===== src/rtl/lfsr_share_ctrl.sv =====
// Purpose: shares one 8-bit LFSR between N requesters: seeds it, arbitrates round-robin, returns one stepped value per grant.
// Latency: a request sampled in IDLE gets gnt on the next cycle and rsp_valid STEPS+2 cycles after sampling; back-to-back grant period is STEPS+3.
// Backpressure: requests are level-sensitive and wait in IDLE; a pending reseed wins over requests and a grant cannot be aborted except by reset.
//
// Ports:
//   clk, rst_n           clock, asynchronous active-low reset
//   req[N]               per-requester level request
//   seed_in[8]           seed value, sampled when a seed load starts
//   reseed_req           single-cycle reseed pulse (remembered while busy)
//   gnt[N]               one-hot grant, held from first step through delivery
//   rsp_valid[N]         one-hot, one-cycle response strobe
//   rsp_data[8]          captured random value, held until the next capture
//   busy                 high whenever the controller is not idle
//   lfsr_en              LFSR step enable
//   lfsr_seed_en         LFSR seed load enable
//   lfsr_seed[8]         LFSR seed data
//   lfsr_rand[8]         current LFSR register value

module lfsr_share_ctrl #(
  parameter int         N           = 4,
  parameter int         STEPS       = 4,
  parameter int         SEED_CYCLES = 2,
  parameter logic [7:0] SAFE_SEED   = 8'hA5
) (
  input  logic         clk,
  input  logic         rst_n,
  input  logic [N-1:0] req,
  input  logic [7:0]   seed_in,
  input  logic         reseed_req,
  output logic [N-1:0] gnt,
  output logic [N-1:0] rsp_valid,
  output logic [7:0]   rsp_data,
  output logic         busy,
  output logic         lfsr_en,
  output logic         lfsr_seed_en,
  output logic [7:0]   lfsr_seed,
  input  logic [7:0]   lfsr_rand
);

  localparam int IW   = (N > 1) ? $clog2(N) : 1;
  localparam int CMAX = (STEPS > SEED_CYCLES) ? STEPS : SEED_CYCLES;
  localparam int CW   = $clog2(CMAX + 1);

  localparam logic [CW-1:0] STEPS_LAST = CW'(STEPS);
  localparam logic [CW-1:0] SEED_LAST  = CW'(SEED_CYCLES);
  localparam logic [CW-1:0] CNT_ONE    = CW'(1);

  typedef enum logic [2:0] {
    ST_SEED,
    ST_IDLE,
    ST_STEP,
    ST_CAPTURE,
    ST_DELIVER
  } state_t;

  // Registered state and outputs
  state_t         state;
  logic [CW-1:0]  cnt;
  logic [IW-1:0]  ptr;
  logic [IW-1:0]  cur_idx;
  logic           reseed_pend;

  // Next-state values
  state_t         state_nxt;
  logic [CW-1:0]  cnt_nxt;
  logic [IW-1:0]  ptr_nxt;
  logic [IW-1:0]  cur_idx_nxt;
  logic           reseed_pend_nxt;
  logic [N-1:0]   gnt_nxt;
  logic [N-1:0]   rsp_valid_nxt;
  logic [7:0]     rsp_data_nxt;
  logic           busy_nxt;
  logic           lfsr_en_nxt;
  logic           lfsr_seed_en_nxt;
  logic [7:0]     lfsr_seed_nxt;

  // Arbiter results
  logic           pick_found;
  logic [IW-1:0]  pick_idx;
  logic [IW-1:0]  cand;
  logic [N-1:0]   pick_onehot;

  // A zero seed would lock the LFSR, so substitute the safe seed.
  logic [7:0]     seed_pick;
  assign seed_pick = (seed_in == 8'h00) ? SAFE_SEED : seed_in;

  // Round-robin search starting one past the last served index.
  always_comb begin
    pick_found  = 1'b0;
    pick_idx    = '0;
    cand        = '0;
    pick_onehot = '0;
    for (int i = 1; i <= N; i++) begin
      cand = IW'((32'(ptr) + i) % N);
      if (!pick_found && req[cand]) begin
        pick_found = 1'b1;
        pick_idx   = cand;
      end
    end
    pick_onehot[pick_idx] = 1'b1;
  end

  always_comb begin
    state_nxt        = state;
    cnt_nxt          = cnt;
    ptr_nxt          = ptr;
    cur_idx_nxt      = cur_idx;
    reseed_pend_nxt  = reseed_pend | reseed_req;
    gnt_nxt          = gnt;
    rsp_valid_nxt    = '0;
    rsp_data_nxt     = rsp_data;
    busy_nxt         = 1'b1;
    lfsr_en_nxt      = 1'b0;
    lfsr_seed_en_nxt = 1'b0;
    lfsr_seed_nxt    = lfsr_seed;

    case (state)
      ST_SEED: begin
        if (!lfsr_seed_en) begin
          // Only reachable straight out of reset: start the load here,
          // since reset leaves the seed outputs cleared.
          lfsr_seed_en_nxt = 1'b1;
          lfsr_seed_nxt    = seed_pick;
          cnt_nxt          = CNT_ONE;
        end else if (cnt < SEED_LAST) begin
          lfsr_seed_en_nxt = 1'b1;
          cnt_nxt          = cnt + CNT_ONE;
        end else begin
          state_nxt = ST_IDLE;
          busy_nxt  = 1'b0;
          cnt_nxt   = '0;
        end
      end

      ST_IDLE: begin
        if (reseed_pend || reseed_req) begin
          state_nxt        = ST_SEED;
          lfsr_seed_en_nxt = 1'b1;
          lfsr_seed_nxt    = seed_pick;
          cnt_nxt          = CNT_ONE;
          reseed_pend_nxt  = 1'b0;
        end else if (pick_found) begin
          state_nxt   = ST_STEP;
          gnt_nxt     = pick_onehot;
          cur_idx_nxt = pick_idx;
          lfsr_en_nxt = 1'b1;
          cnt_nxt     = CNT_ONE;
        end else begin
          busy_nxt = 1'b0;
        end
      end

      ST_STEP: begin
        if (cnt < STEPS_LAST) begin
          lfsr_en_nxt = 1'b1;
          cnt_nxt     = cnt + CNT_ONE;
        end else begin
          state_nxt = ST_CAPTURE;
          cnt_nxt   = '0;
        end
      end

      ST_CAPTURE: begin
        // The last step landed at the start of this cycle, so lfsr_rand is final.
        rsp_data_nxt  = lfsr_rand;
        rsp_valid_nxt = gnt;
        state_nxt     = ST_DELIVER;
      end

      ST_DELIVER: begin
        ptr_nxt   = cur_idx;
        gnt_nxt   = '0;
        state_nxt = ST_IDLE;
        busy_nxt  = 1'b0;
      end

      default: begin
        state_nxt = ST_SEED;
        gnt_nxt   = '0;
        cnt_nxt   = '0;
      end
    endcase
  end

  always_ff @(posedge clk or negedge rst_n) begin
    if (!rst_n) begin
      state        <= ST_SEED;
      cnt          <= '0;
      ptr          <= IW'(N - 1);
      cur_idx      <= '0;
      reseed_pend  <= 1'b0;
      gnt          <= '0;
      rsp_valid    <= '0;
      rsp_data     <= 8'h00;
      busy         <= 1'b1;
      lfsr_en      <= 1'b0;
      lfsr_seed_en <= 1'b0;
      lfsr_seed    <= 8'h00;
    end else begin
      state        <= state_nxt;
      cnt          <= cnt_nxt;
      ptr          <= ptr_nxt;
      cur_idx      <= cur_idx_nxt;
      reseed_pend  <= reseed_pend_nxt;
      gnt          <= gnt_nxt;
      rsp_valid    <= rsp_valid_nxt;
      rsp_data     <= rsp_data_nxt;
      busy         <= busy_nxt;
      lfsr_en      <= lfsr_en_nxt;
      lfsr_seed_en <= lfsr_seed_en_nxt;
      lfsr_seed    <= lfsr_seed_nxt;
    end
  end

`ifndef SYNTHESIS
  a_en_excl : assert property (@(posedge clk) disable iff (!rst_n)
    !(lfsr_en && lfsr_seed_en));
  a_gnt_onehot : assert property (@(posedge clk) disable iff (!rst_n)
    $onehot0(gnt));
  a_rsp_match : assert property (@(posedge clk) disable iff (!rst_n)
    (rsp_valid != '0) |-> (rsp_valid == gnt));
`endif

endmodule


===== config.mk =====
export PLATFORM = ihp-sg13g2
export DESIGN_NAME = lfsr_share_ctrl
export DESIGN_NICKNAME = d
export VERILOG_FILES = /design/src/rtl/lfsr_share_ctrl.sv
export SDC_FILE = /design/constraint.sdc
export NUM_CORES = 1
export LEC_CHECK = 0
export BUFFER_PORTS_ARGS = -buffer_cell sg13g2_buf_2
export CORE_MARGIN = 25
export CORE_UTILIZATION = 52
export CTS_CLUSTER_DIAMETER = 120
export DETAILED_ROUTE_END_ITERATION = 16
export HOLD_SLACK_MARGIN = 0.02
export PLACE_DENSITY = 0.8
export SYNTH_ARGS = -nofsm -noshare
export SYNTH_HDL_FRONTEND = slang
export SYNTH_SLANG_ARGS = --single-unit
export TNS_END_PERCENT = 30

===== constraint.sdc =====
create_clock -name clk -period 1.35 [get_ports clk]
set_input_delay 0.0675 -clock clk [delete_from_list [all_inputs] [get_ports clk]]
set_output_delay 0.0675 -clock clk [all_outputs]
set_load 0.02 [all_outputs]

; Word level (Yosys, flattened, before mapping)
; Cells that the tools add are included.
; W data, S select, Z words.
[classes]
add_sub_neg = 5
muxes = 50
n_eq_ne = 12
bitwise = 4
magnitude_cmp = 8
reduce_logical = 18
[ops]
columns = op, count
row1 = $mux W3, 10
row2 = $mux W8, 3
row3 = $mux W1, 18
row4 = $pmux W8 S2, 1
row5 = $lt A2 B3 Y1 const B, 5
row6 = $pmux W3 S5, 1
row7 = $ne A2 B2 Y1 const B, 7
row8 = $mux W4, 3
row9 = $pmux W3 S4, 1
row10 = $reduce_and A3 Y1, 3
row11 = $bmux W1 S2, 4
row12 = $logic_not A8 Y1, 1
row13 = $mux W2, 4
row14 = $pmux W4 S2, 1
row15 = $eq A3 B2 Y1 const B, 2
row16 = $add A2 B1 Y2 const B, 2
row17 = $add A2 B2 Y2 const B, 2
row18 = $logic_and A1 B1 Y1, 4
row19 = $pmux W1 S2, 2
row20 = $reduce_and A4 Y1, 1
row21 = $add A3 B1 Y3 const B, 1
row22 = $eq A3 B1 Y1 const B, 1
row23 = $eq A3 B3 Y1 const B, 1
row24 = $logic_not A1 Y1, 3
row25 = other kinds (14), 16
[word_totals]
word_cells = 109
reg_bits = 38
input_bits = 23
output_inout_bits = 27

; Depth between registers and ports, before layout
; Gate-level depths: netlist of the first run.
[logic_depth]
ltp_word = 20
depth_mapped = 5
depth_no_buf = 4

; Worst setup path after synthesis of the first run
; Ideal clock, no wire load.
[synth_timing]
path_kind = flip-flop to flip-flop
start = register state[0]
end = register gnt[3]
period_less_slack_ns = 0.975
path_buffers = 1
required_ns = 1.221
arrival_ns = 0.846
stages_incl_launch_ff = 6
setup_ns = 0.129
setup_slack_ns = 0.375
cell_sequence = dfrbpq_1 nor2b_2 nand3b_1 buf_2 or4_1 o21ai_1
[synth_between]
elab_chain_cells = 4
elab_cells_between_ends = 10
cone_classes = eq/ne (5) / mux (1) / bitwise (1) / reduce/logical (3)
[synth_rtl]
columns = item, line
row1 = from (decl), 57  ; state_t state;
row2 = from (signal assigned), 200  ; state <= state_nxt;
row3 = $eq A3 B2 Y1 / $logic_not A3 Y1 (equally long branches), 117  ; case (state)
row4 = $reduce_or A3 Y1 (no line), --
row5 = $not A1 Y1 (no line), --
row6 = $reduce_and A3 Y1 (no line), --
row7 = to (signal assigned), 205  ; gnt <= gnt_nxt;
row8 = to (decl), 30  ; output logic [N-1:0] gnt,
; Parallel ways exist; a longest one is shown, timed or not.
; A chain may end at the register's enable or synchronous reset.

; Worst setup path in the final report of the first run
[layout_timing]
start = register state[0]
end = register lfsr_seed[1]
[layout_between]
elab_chain_cells = 3
elab_cells_between_ends = 7
cone_classes = eq/ne (3) / mux (1) / reduce/logical (3)
[layout_rtl]
columns = item, line
row1 = $eq A3 B1 Y1 / $logic_not A3 Y1 (equally long branches), 117
row2 = $ne A2 B2 Y1 (no line) / $reduce_bool A2 Y1 (equally long branches), --
row3 = $reduce_and A3 Y1 (no line), --
row4 = to (signal assigned), 211  ; lfsr_seed <= lfsr_seed_nxt;
row5 = to (decl), 36  ; output logic [7:0] lfsr_seed,
; Parallel ways exist; a longest one is shown, timed or not.

==> results_dict.tcl, run 1 <==
set metrics [dict create \
    critical_path_peak_fanout 8 \
    ios 50 \
    power.density_nw_per_um2 1080 \
    antenna_cells 0 \
    grt_pass1_vias 1385 \
    syn-cell-area_sq_um 3140 \
    worstMarginPinSlew_ns 0.493 \
    syn_inst 158 \
    routed_wirelength_microns 6230 \
    synth_top_area_cell "dfrbpq_1" \
    crit-reg2reg-launch "state[0]" \
    cts-resized-gates 0 \
    die_width_microns 128 \
    outcome "completed" \
    synth_compound_area_share_pct 9.40 \
    design.final.nets 248 \
    final_critical_delay_including_setup_and_external_delays_ns 1.14 \
    worst_hold_startpoint "lfsr_rand[1]" \
    clock_tree_from_tritoncts "done" \
    antenna_found_initial 0 \
    detailedRoute.firstPassIterationCount 4 \
    peakVddDrop_mv 7.42 \
    fp.coreArea_sq_um 5840 \
    setup_viol_count_final 0 \
    rsz_0062_raised_after_global_routing "no" \
    violation_count_after_the_first_detailed_route_iteration 110 \
    total_leakage_power_uw 0.151 \
    syn_avg_cell_area_sq_um 19.9 \
    drc 0 \
    synth.cells.most_frequent "dfrbpq_1, mux2_1, o21ai_1, a21oi_1" \
    clockRootBuffer "buf_4" \
    htree_depth 3 \
    min_period_over_period_pct 84.1 \
    nWellTaps 0 \
    holdCritPathClass "in -> reg" \
    timing.reg2reg.setup_slack_ns 0.21 \
    start_util_pct 53.8 \
    required_time_of_the_worst_setup_path_ns 1.45 \
    port_buffers 49 \
    slew_violations 0 \
    ys.flop_type "dfrbpq_1" \
    clock_sink_count 38 \
    drt-wirelength-per-cell_microns 27.7 \
    hpwl_dp_microns 4990 \
    max_freq_mhz 881 \
    inserted_clock_buffers 9 \
    endpoints_failing_hold 0 \
    detail_route.wirelength.metal2_microns 3490 \
    r2r_cells 3 \
    routed_via_density 6.15 \
    critPathCaptureType "flop" \
    synth-simple-area-share_pct 17.9 \
    wl_metal4_microns 137 \
    floorplan.die.height_microns 128 \
    fillerInstances 290 \
    routed-wl-metal3_microns 2610 \
    clkLatencyLatePin_ns 0.22 \
    yosysUniqueCellTypes 28 \
    clkSlewWorstSetupHoldPaths_ns 0.04 \
    worstSetupPathType "reg -> reg" \
    global_route.usage.total_pct 5.37 \
    timing.rr.end "lfsr_seed[1]" \
    cp_data_arrival_time_ns 1.24 \
    yosys.cell_count.top_type "dfrbpq_1" \
    synth_top_area_share_pct 59.2 \
    clockBufferDepth 2 \
    yosys.area_share.xor_xnor_pct 0 \
    gp_congestion 0.536 \
    worst_clock_skew_on_the_final_layout_ns 0.00371 \
    floorplan.rows 20 \
    dr_total_vias 1383 \
    synth_comb_area_leader "simple AND/OR/NAND/NOR gates" \
    cap_viol_max_count 0 \
    wire_length_of_the_first_global_routing_pass_microns 9350 \
    worstSetupStartpointType "flop" \
    multi_input_area_sq_um 1190 \
    max-slew-margin-rel_pct 80.3 \
    final_antenna_net_count 0 \
    synth_area_leaders "dfrbpq_1, mux2_1, o21ai_1" \
    report.power.total_uw 4100 \
    globalRouteOverflowTotal 0 \
    fraction_of_layout_cells_with_a_size_suffix_above_1_pct 27.6 \
    areaGrowthSynthToFinish_pct 21.0 \
    yosys-mux-area-fraction_pct 10.4 \
    number_of_max_fanout_violations_in_the_final_report 0 \
    synth_fp_nets 181 \
    hold-path-cell-count 2 \
    ys_ff_latch 38 \
    regArea_sq_um 1860 \
    worstHoldEndpoint "rsp_data[1]" \
    yosysSeqAreaShare_pct 59.2 \
    die_area_sq_um 16300 \
    yosys_warnings 1 \
    largest_net_degree_at_the_start_of_global_routing 9 \
    cts_setup_buffers 0 \
    timing.setup.tns_ns 0 \
]
==> placed cells by master (no fill, tap or decap), drive strengths merged <==
master / count
mux2: 18
inv: 12
nor3: 3
nor2: 7
o21ai: 12
a22oi: 4
nand3: 6
and2: 7
a21oi: 10
or4: 2
a221oi: 1
nand3b: 3
a21o: 3
nand2b: 8
buf: 67
and3: 2
nor2b: 2
nor4: 4
or2: 9
or3: 1
dfrbpq: 38
nand4: 1
dlygate4sd3: 2
nand2: 3
==> critical path: stages (launching register included) <==
cell	delay (ns)
dfrbpq_1	0.26
inv_1	0.09
o21ai_1	0.41
mux2_1	0.26
==> how the worst max path moves through the flow <==
stage	start	endpoint	slack, ns	depth (start not counted)
6_report	state[0]	lfsr_seed[1]	0.21	3
5_1_grt	state[0]	lfsr_seed[4]	0.13	3
4_1_cts	state[0]	lfsr_seed[1]	0.21	3
3_5_place_dp	state[0]	lfsr_seed[1]	0.22	3
3_3_place_gp	state[0]	lfsr_seed[3]	0.28	3
2_1_floorplan	state[0]	gnt[3]	0.38	5
==> power breakdown <==
group          switching (uW)  total (uW)  internal, uW
registers                 200        2350          2150
logic                     642        1260           621
clock network             240         489           248
total                    1080        4100          3020
==> stage by stage <==
stage,hold slack [ns],utilization [%],setup slack (ns),area [sq um],instances
6_report,0.0359,65.1,0.215,3800,225
5_1_grt,0.0225,65.1,0.128,3800,225
3_3_place_gp,0.257,62.1,0.278,3630,212
2_1_floorplan,0.165,-,0.375,3140,158
3_5_place_dp,0.259,62.1,0.221,3630,212
4_1_cts,0.0269,64.6,0.215,3770,223
==> cells by family (layout without fill, tap and decap cells) <==
| logic type | after synthesis | count (layout) |
|---|---|---|
| AO/OA/AOI/OAI | 30 | 30 |
| AND/OR/NAND/NOR | 58 | 58 |
| flip-flops | 38 | 38 |
| multiplexers | 18 | 18 |
| buffers and inverters | 14 | 81 |
==> metal layers <==
layer,track usage (%),vias up,part of all wire (%)
Metal2,14.5,637,56
Metal1,-,722,-
Metal5,0,-,0
Metal3,7.74,24,42
Metal4,0,0,2.2
==> sequential cells by signal (all words and copies together) (netlist names) <==
name,flops
rsp_data,8
state,3
lfsr_seed_en,1
lfsr_en,1
gnt,4
cnt,3
cur_idx,2
lfsr_seed,8
busy,1
reseed_pend,1
rsp_valid,4
ptr,2
==> timing repair <==
item | CTS | global route
hold buffers | 0 | 2
endpoints found under the setup margin | 0 | 0
endpoints found under the hold margin | 0 | 2
==> layout make-up <==
cell class,instances,share of cell area (%)
inverter,10,1.48
clock inverter,2,0.286
sequential,38,48.9
timing repair buffer,60,14.7
multi-input combinational,106,31.2
clock buffer,9,3.43
No activity file was read; power rests on OpenSTA's default activity.
==> run 2, diff against run 1 <==
--- a/config.mk
+++ b/config.mk
@@ -5,13 +5,14 @@
 export SDC_FILE = /design/constraint.sdc
 export NUM_CORES = 1
 export LEC_CHECK = 0
+export ABC_AREA = 1
 export BUFFER_PORTS_ARGS = -buffer_cell sg13g2_buf_2
 export CORE_MARGIN = 25
 export CORE_UTILIZATION = 52
 export CTS_CLUSTER_DIAMETER = 120
 export DETAILED_ROUTE_END_ITERATION = 16
 export HOLD_SLACK_MARGIN = 0.02
-export PLACE_DENSITY = 0.8
+export PLACE_DENSITY = 0.79
 export SYNTH_ARGS = -nofsm -noshare
 export SYNTH_HDL_FRONTEND = slang
 export SYNTH_SLANG_ARGS = --single-unit
==> constraint.sdc (replaced) <==
create_clock -name clk -period 1.1 [get_ports clk]
set_input_delay 0.055 -clock clk [delete_from_list [all_inputs] [get_ports clk]]
set_output_delay 0.055 -clock clk [all_outputs]
set_load 0.02 [all_outputs]
==> results_dict.tcl, run 2 <==
set metrics [dict create \
    htree_depth 3 \
    rsz_0062_raised_after_global_routing "yes" \
    gp_congestion 0.498 \
    global_route.usage.metal2_pct 13.7 \
    comb_power_share_pct 35.0 \
    worstSetupPathType "reg -> reg" \
    port_buffers 49 \
    yosysUniqueCellTypes 25 \
    dr_total_vias 1537 \
    slew_violations 0 \
    worstSetupStartpointType "flop" \
    intPower_uw 3540 \
    failed_checks "setup timing" \
    setup_viol_count_final 4 \
    clkSlewWorstSetupHoldPaths_ns 0.04 \
    areaGrowthSynthToFinish_pct 28.7 \
    syn_avg_cell_area_sq_um 16.8 \
    power_switching_uw 1480 \
    number_of_max_fanout_violations_in_the_final_report 0 \
    yosys_warnings 1 \
    cp_data_arrival_time_ns 1.26 \
    hold-path-cell-count 2 \
    min_period_over_period_pct 104 \
    clkLatencyLatePin_ns 0.22 \
    yosysSeqAreaShare_pct 55.7 \
    inserted_clock_buffers 9 \
    outcome "complete, but fails checks" \
    drt-wirelength-per-cell_microns 23.7 \
    max_freq_mhz 871 \
    most-common-layout-cells "buf_2, dfrbpq_1, nand2_1" \
    floorplan.rows 20 \
    critical_path_peak_fanout 8 \
    routed-wl-metal3_microns 2710 \
    ys.flop_type "dfrbpq_1" \
    peakVddDrop_mv 7.31 \
    ys_ff_latch 38 \
    wl_metal4_microns 105 \
    synth_fp_nets 222 \
    fraction_of_layout_cells_with_a_size_suffix_above_1_pct 36.9 \
    syn-cell-area_sq_um 3340 \
    power.density_nw_per_um2 1170 \
    clockRootBuffer "buf_4" \
    endpoints_failing_hold 0 \
    worst_clock_skew_on_the_final_layout_ns 0.00658 \
    drc 0 \
    antenna_found_initial 0 \
    routed_via_density 5.36 \
    global_route.usage.total_pct 5.34 \
    globalRouteOverflowTotal 0 \
    die_area_sq_um 16900 \
    max-slew-margin-rel_pct 89.9 \
    antenna_cells 0 \
    use_metal4_pct 0 \
    critPathCaptureType "flop" \
    floorplan.die.height_microns 130 \
    detail_route.wirelength.metal2_microns 3970 \
    die_width_microns 130 \
    holdCritPathClass "in -> reg" \
    r2r_cells 12 \
    post-route-worst-setup-slack_ns -0.0484 \
    nWellTaps 0 \
    routed_wirelength_microns 6790 \
    grt_pass1_vias 1599 \
    clockBufferDepth 2 \
    hold_ws_ns 0.0387 \
    synth_top_area_cell "dfrbpq_1" \
    ios 50 \
    wire_length_of_the_first_global_routing_pass_microns 10200 \
    reg.largest.list "lfsr_seed x8, rsp_data x8" \
    gr-max-usage-layer "Metal2" \
    grtUsagemetal3_pct 8.27 \
    syn_inst 199 \
    worstMarginPinSlew_ns 0.252 \
    report.power.total_uw 5020 \
    cap_viol_max_count 0 \
    hpwl_dp_microns 5090 \
    synth_area_leaders "dfrbpq_1, nand2_1, mux2_1" \
    yosys.cell_count.top_type "nand2_1" \
    pwr-share-clk_pct 12.2 \
    final_antenna_net_count 0 \
    clock_tree_from_tritoncts "done" \
    clock_sink_count 38 \
    required_time_of_the_worst_setup_path_ns 1.21 \
    power.sequential.fraction_pct 52.9 \
    synth.cells.most_frequent "nand2_1, dfrbpq_1, inv_1, nor2_1, mux2_1" \
    sw_frac_of_total_pct 29.5 \
    start_util_pct 55.5 \
    detailedRoute.firstPassIterationCount 4 \
    layout.cells.most_common "buf_2" \
    largest_net_degree_at_the_start_of_global_routing 9 \
    total_leakage_power_uw 0.136 \
    synth_top_area_share_pct 55.7 \
    design.final.nets 310 \
    final_critical_delay_including_setup_and_external_delays_ns 1.15 \
    violation_count_after_the_first_detailed_route_iteration 74 \
    fp.coreArea_sq_um 6020 \
]
[run 2: changes by cell type in the layout (fill, tap and decap cells not counted), moves of 9 or more]
cell / previous run / this run
nor2_2: 0 / 11
nand2_2: 0 / 21
inv_1: 11 / 20
nand2_1: 3 / 35
or2_1: 9 / 0
[run 2: power by group through the flow]
stage / clock (uW) / combinational, uW / sequential [uW]
6_report: 611 / 1760 / 2660
5_1_grt: 683 / 1950 / 2690
4_1_cts: 628 / 1620 / 2650
3_5_place_dp: 0 / 1560 / 2670
3_3_place_gp: 0 / 1550 / 2660
2_1_floorplan: 0 / 915 / 2800
[run 2: final cells by class]
class,count,area [sq um]
flip-flops and latches,38,1870
fillers,285,1720
multi-input cells,138,1390
repair buffers,79,777
clock buffers,9,131
inverters,21,131
clock inverters,2,10.9
[run 2: worst paths after layout]
path / start / to / slack, ns
max in group asynchronous: rst_n / rsp_data[7] / 0.70
worst min-delay path: seed_in[1] / lfsr_seed[1] / 0.04
min in group asynchronous: rst_n / state[0] / 0.06
worst max register to register: ptr[0] / gnt[3] / -0.05
worst max-delay path: ptr[0] / gnt[3] / -0.05
worst min register to register: gnt[0] / rsp_valid[0] / 0.30
[run 2: timing repair]
action                                  in CTS  in global routing
hold buffers                                 6                  3
endpoints found under the hold margin        6                  3
endpoints found under the setup margin       6                 17
setup buffers                                3                  6
resized for setup                            2                 20
pin swaps                                    0                  8
[run 2: through the flow]
stage | setup WS, ns | utilization [%] | cell area (sq um) | setup TNS [ns] | std cells
global placement | 0.0125 | 64.2 | 3870 | 0 | 258
detailed placement | -0.0135 | 64.2 | 3870 | -0.0254 | 258
CTS | -0.00581 | 68.7 | 4140 | -0.00581 | 278
floorplan | 0.126 | - | 3340 | 0 | 199
global route | -0.134 | 71.4 | 4300 | -1.03 | 287
finish | -0.0484 | 71.4 | 4300 | -0.132 | 287
[run 2: kinds of logic after synthesis]
group	after synthesis	share of synthesized area, %
compound gates	19	5.43
xor+xnor	3	1.30
mux	12	6.51
simple gates	104	26.2
buf+inv	23	4.89
flops	38	55.7
[run 2: metal layers]
layer   up-vias  part of all wire [%]
Metal5        -                     0
Metal2      669                    59
Metal3       22                    40
Metal1      846                     -
Metal4        0                   1.5
[run 2: worst max-delay path, stage by stage, from the launching register on]
cell and delay [ns]:
dfrbpq_2 0.20, buf_8 0.09, buf_1 0.07, xnor2_1 0.09, nand2_1 0.06, nand2_1 0.09, nand2_1 0.06, nand2_2 0.07
nand2_2 0.06, nand2_2 0.06, nor2_2 0.09, nand2_2 0.07, nand2_2 0.03
==> run 3, diff against run 2 <==
==> constraint.sdc (replaced) <==
create_clock -name clk -period 1.15 [get_ports clk]
set_input_delay 0.0575 -clock clk [delete_from_list [all_inputs] [get_ports clk]]
set_output_delay 0.0575 -clock clk [all_outputs]
set_load 0.02 [all_outputs]
==> results_dict.tcl, run 3 (synthesis gave the netlist of run 2 again) <==
set metrics [dict create \
    worstSetupPathType "reg -> reg" \
    detailedRoute.firstPassIterationCount 4 \
    timing.reg2reg.setup_slack_ns 0.03 \
    outcome "completed" \
    clock_tree_from_tritoncts "done" \
    design.final.nets 310 \
    power.sequential.fraction_pct 52.9 \
    fin_util_pct 71.6 \
    slew_violations 0 \
    die_area_sq_um 16900 \
    gp_congestion 0.501 \
    ios 50 \
    grt_pass1_vias 1509 \
    htree_depth 3 \
    max-slew-margin-rel_pct 90.6 \
    clock_sink_count 38 \
    clockBufferDepth 2 \
    sw_frac_of_total_pct 29.4 \
    timing.setup.tns_ns 0 \
    most-common-layout-cells "buf_2, nand2_1, dfrbpq_1" \
    nWellTaps 0 \
    reg.largest.list "lfsr_seed x8, rsp_data x8" \
    routed_via_density 5.37 \
    layoutNonFillerInstCount 287 \
    clkLatencyLatePin_ns 0.22 \
    routed-wl-metal3_microns 2690 \
    drc 0 \
    rsz_0062_raised_after_global_routing "yes" \
    total_leakage_power_uw 0.136 \
    top_layer_used "Metal4" \
    number_of_max_fanout_violations_in_the_final_report 0 \
    critical_path_peak_fanout 7 \
    power_switching_uw 1420 \
    layout.cells.most_common "buf_2" \
    antenna_cells 0 \
    pwr-share-clk_pct 12.1 \
    clkSlewWorstSetupHoldPaths_ns 0.04 \
    intPower_uw 3400 \
    detailed_place.area_sq_um 3850 \
    worst_clock_skew_on_the_final_layout_ns 0.00749 \
    fp.coreArea_sq_um 6020 \
    endpoints_failing_hold 0 \
    dp_cells 256 \
    detail_route.wirelength.metal2_microns 3950 \
    cap_viol_max_count 0 \
    wl_metal4_microns 56 \
    comb_power_share_pct 35.0 \
    globalRouteOverflowTotal 0 \
    antenna_found_initial 0 \
    floorplan.rows 20 \
    worstSetupStartpointType "flop" \
    report.power.total_uw 4810 \
    postLayoutCellArea_sq_um 4310 \
    global_route.usage.total_pct 5.12 \
    wire_length_of_the_first_global_routing_pass_microns 9630 \
    violation_count_after_the_first_detailed_route_iteration 61 \
    routed_wirelength_microns 6700 \
    inserted_clock_buffers 9 \
    critPathCaptureType "flop" \
    power.density_nw_per_um2 1120 \
    hpwl_dp_microns 5040 \
    peakVddDrop_mv 12.8 \
    min_period_over_period_pct 97.2 \
    final_antenna_net_count 0 \
    clockRootBuffer "buf_4" \
    fillerInstances 281 \
    setup_viol_count_final 0 \
    floorplan.die.height_microns 130 \
    worstMarginPinSlew_ns 0.235 \
    cp_data_arrival_time_ns 1.22 \
    holdCritPathClass "in -> reg" \
    final_critical_delay_including_setup_and_external_delays_ns 1.12 \
    dr_total_vias 1541 \
    start_util_pct 55.5 \
    die_width_microns 130 \
    drt-wirelength-per-cell_microns 23.3 \
    port_buffers 49 \
    fraction_of_layout_cells_with_a_size_suffix_above_1_pct 36.2 \
    areaGrowthSynthToFinish_pct 29.1 \
    max_freq_mhz 895 \
    required_time_of_the_worst_setup_path_ns 1.25 \
    largest_net_degree_at_the_start_of_global_routing 9 \
]
-- run 3: changes by cell type in the layout (fill, tap and decap cells not counted), sizes merged --
| cell | before | now |
|---|---|---|
| dlygate4sd3 | 9 | 10 |
| buf | 79 | 78 |
-- run 3: path summary, 6_finish.rpt --
path                              start            to  cells past startpoint
setup / recovery               state[1]  lfsr_seed[6]                      8
hold / removal             lfsr_rand[6]   rsp_data[6]                      2
setup reg to reg               state[1]  lfsr_seed[6]                      8
hold reg to reg              cur_idx[1]        ptr[1]                      1
max in group asynchronous         rst_n   rsp_data[1]                      3
min in group asynchronous         rst_n      state[0]                      1
-- run 3: power groups by stage --
| stage | sequential [uW] | clock [uW] | combinational, uW |
|---|---|---|---|
| after floorplan | 2680 | 0 | 876 |
| after global placement | 2550 | 0 | 1470 |
| after detailed placement | 2560 | 0 | 1480 |
| after CTS | 2540 | 593 | 1490 |
| after global routing | 2580 | 643 | 1860 |
| final | 2540 | 583 | 1690 |
-- run 3: worst max-delay path, stage by stage, from the launching register on --
cell and delay [ns]:
dfrbpq_1 0.22, nor2_1 0.11, inv_1 0.06, nor2_1 0.09, nand2_1 0.08, nand2_1 0.06, nand2_2 0.11, buf_1 0.12
mux2_1 0.14
-- run 3: per-layer routing --
| metal | vias up | GRT usage, % |
|---|---|---|
| Metal4 | 0 | 0 |
| Metal2 | 673 | 12.7 |
| Metal1 | 851 | - |
| Metal5 | - | 0 |
| Metal3 | 17 | 8.29 |
-- run 3: layout make-up --
type | count | area (sq um) | area share (%)
Sequential cell | 38 | 1870 | 43.2
Clock inverter | 2 | 10.9 | 0.252
Inverter | 21 | 131 | 3.03
Multi-Input combinational cell | 138 | 1400 | 32.5
Clock buffer | 9 | 131 | 3.03
Timing Repair Buffer | 79 | 777 | 18.0
-- run 3: what timing repair did --
item | 4_1_cts | 5_1_grt
resized for setup | 1 | 21
setup buffers | 0 | 10
pin swaps | 0 | 8
hold buffers | 3 | 7
hold endpoints to repair | 3 | 7
gates cloned | 0 | 0
endpoints found under the setup margin | 1 | 12
-- run 3: through the flow --
stage	setup WS, ns	hold slack [ns]
floorplan	0.176	0.155
CTS	0.0250	0.0205
finish	0.0321	0.0363
global route	-0.0388	0.0235
global placement	0.0190	0.246
detailed placement	0.0177	0.247
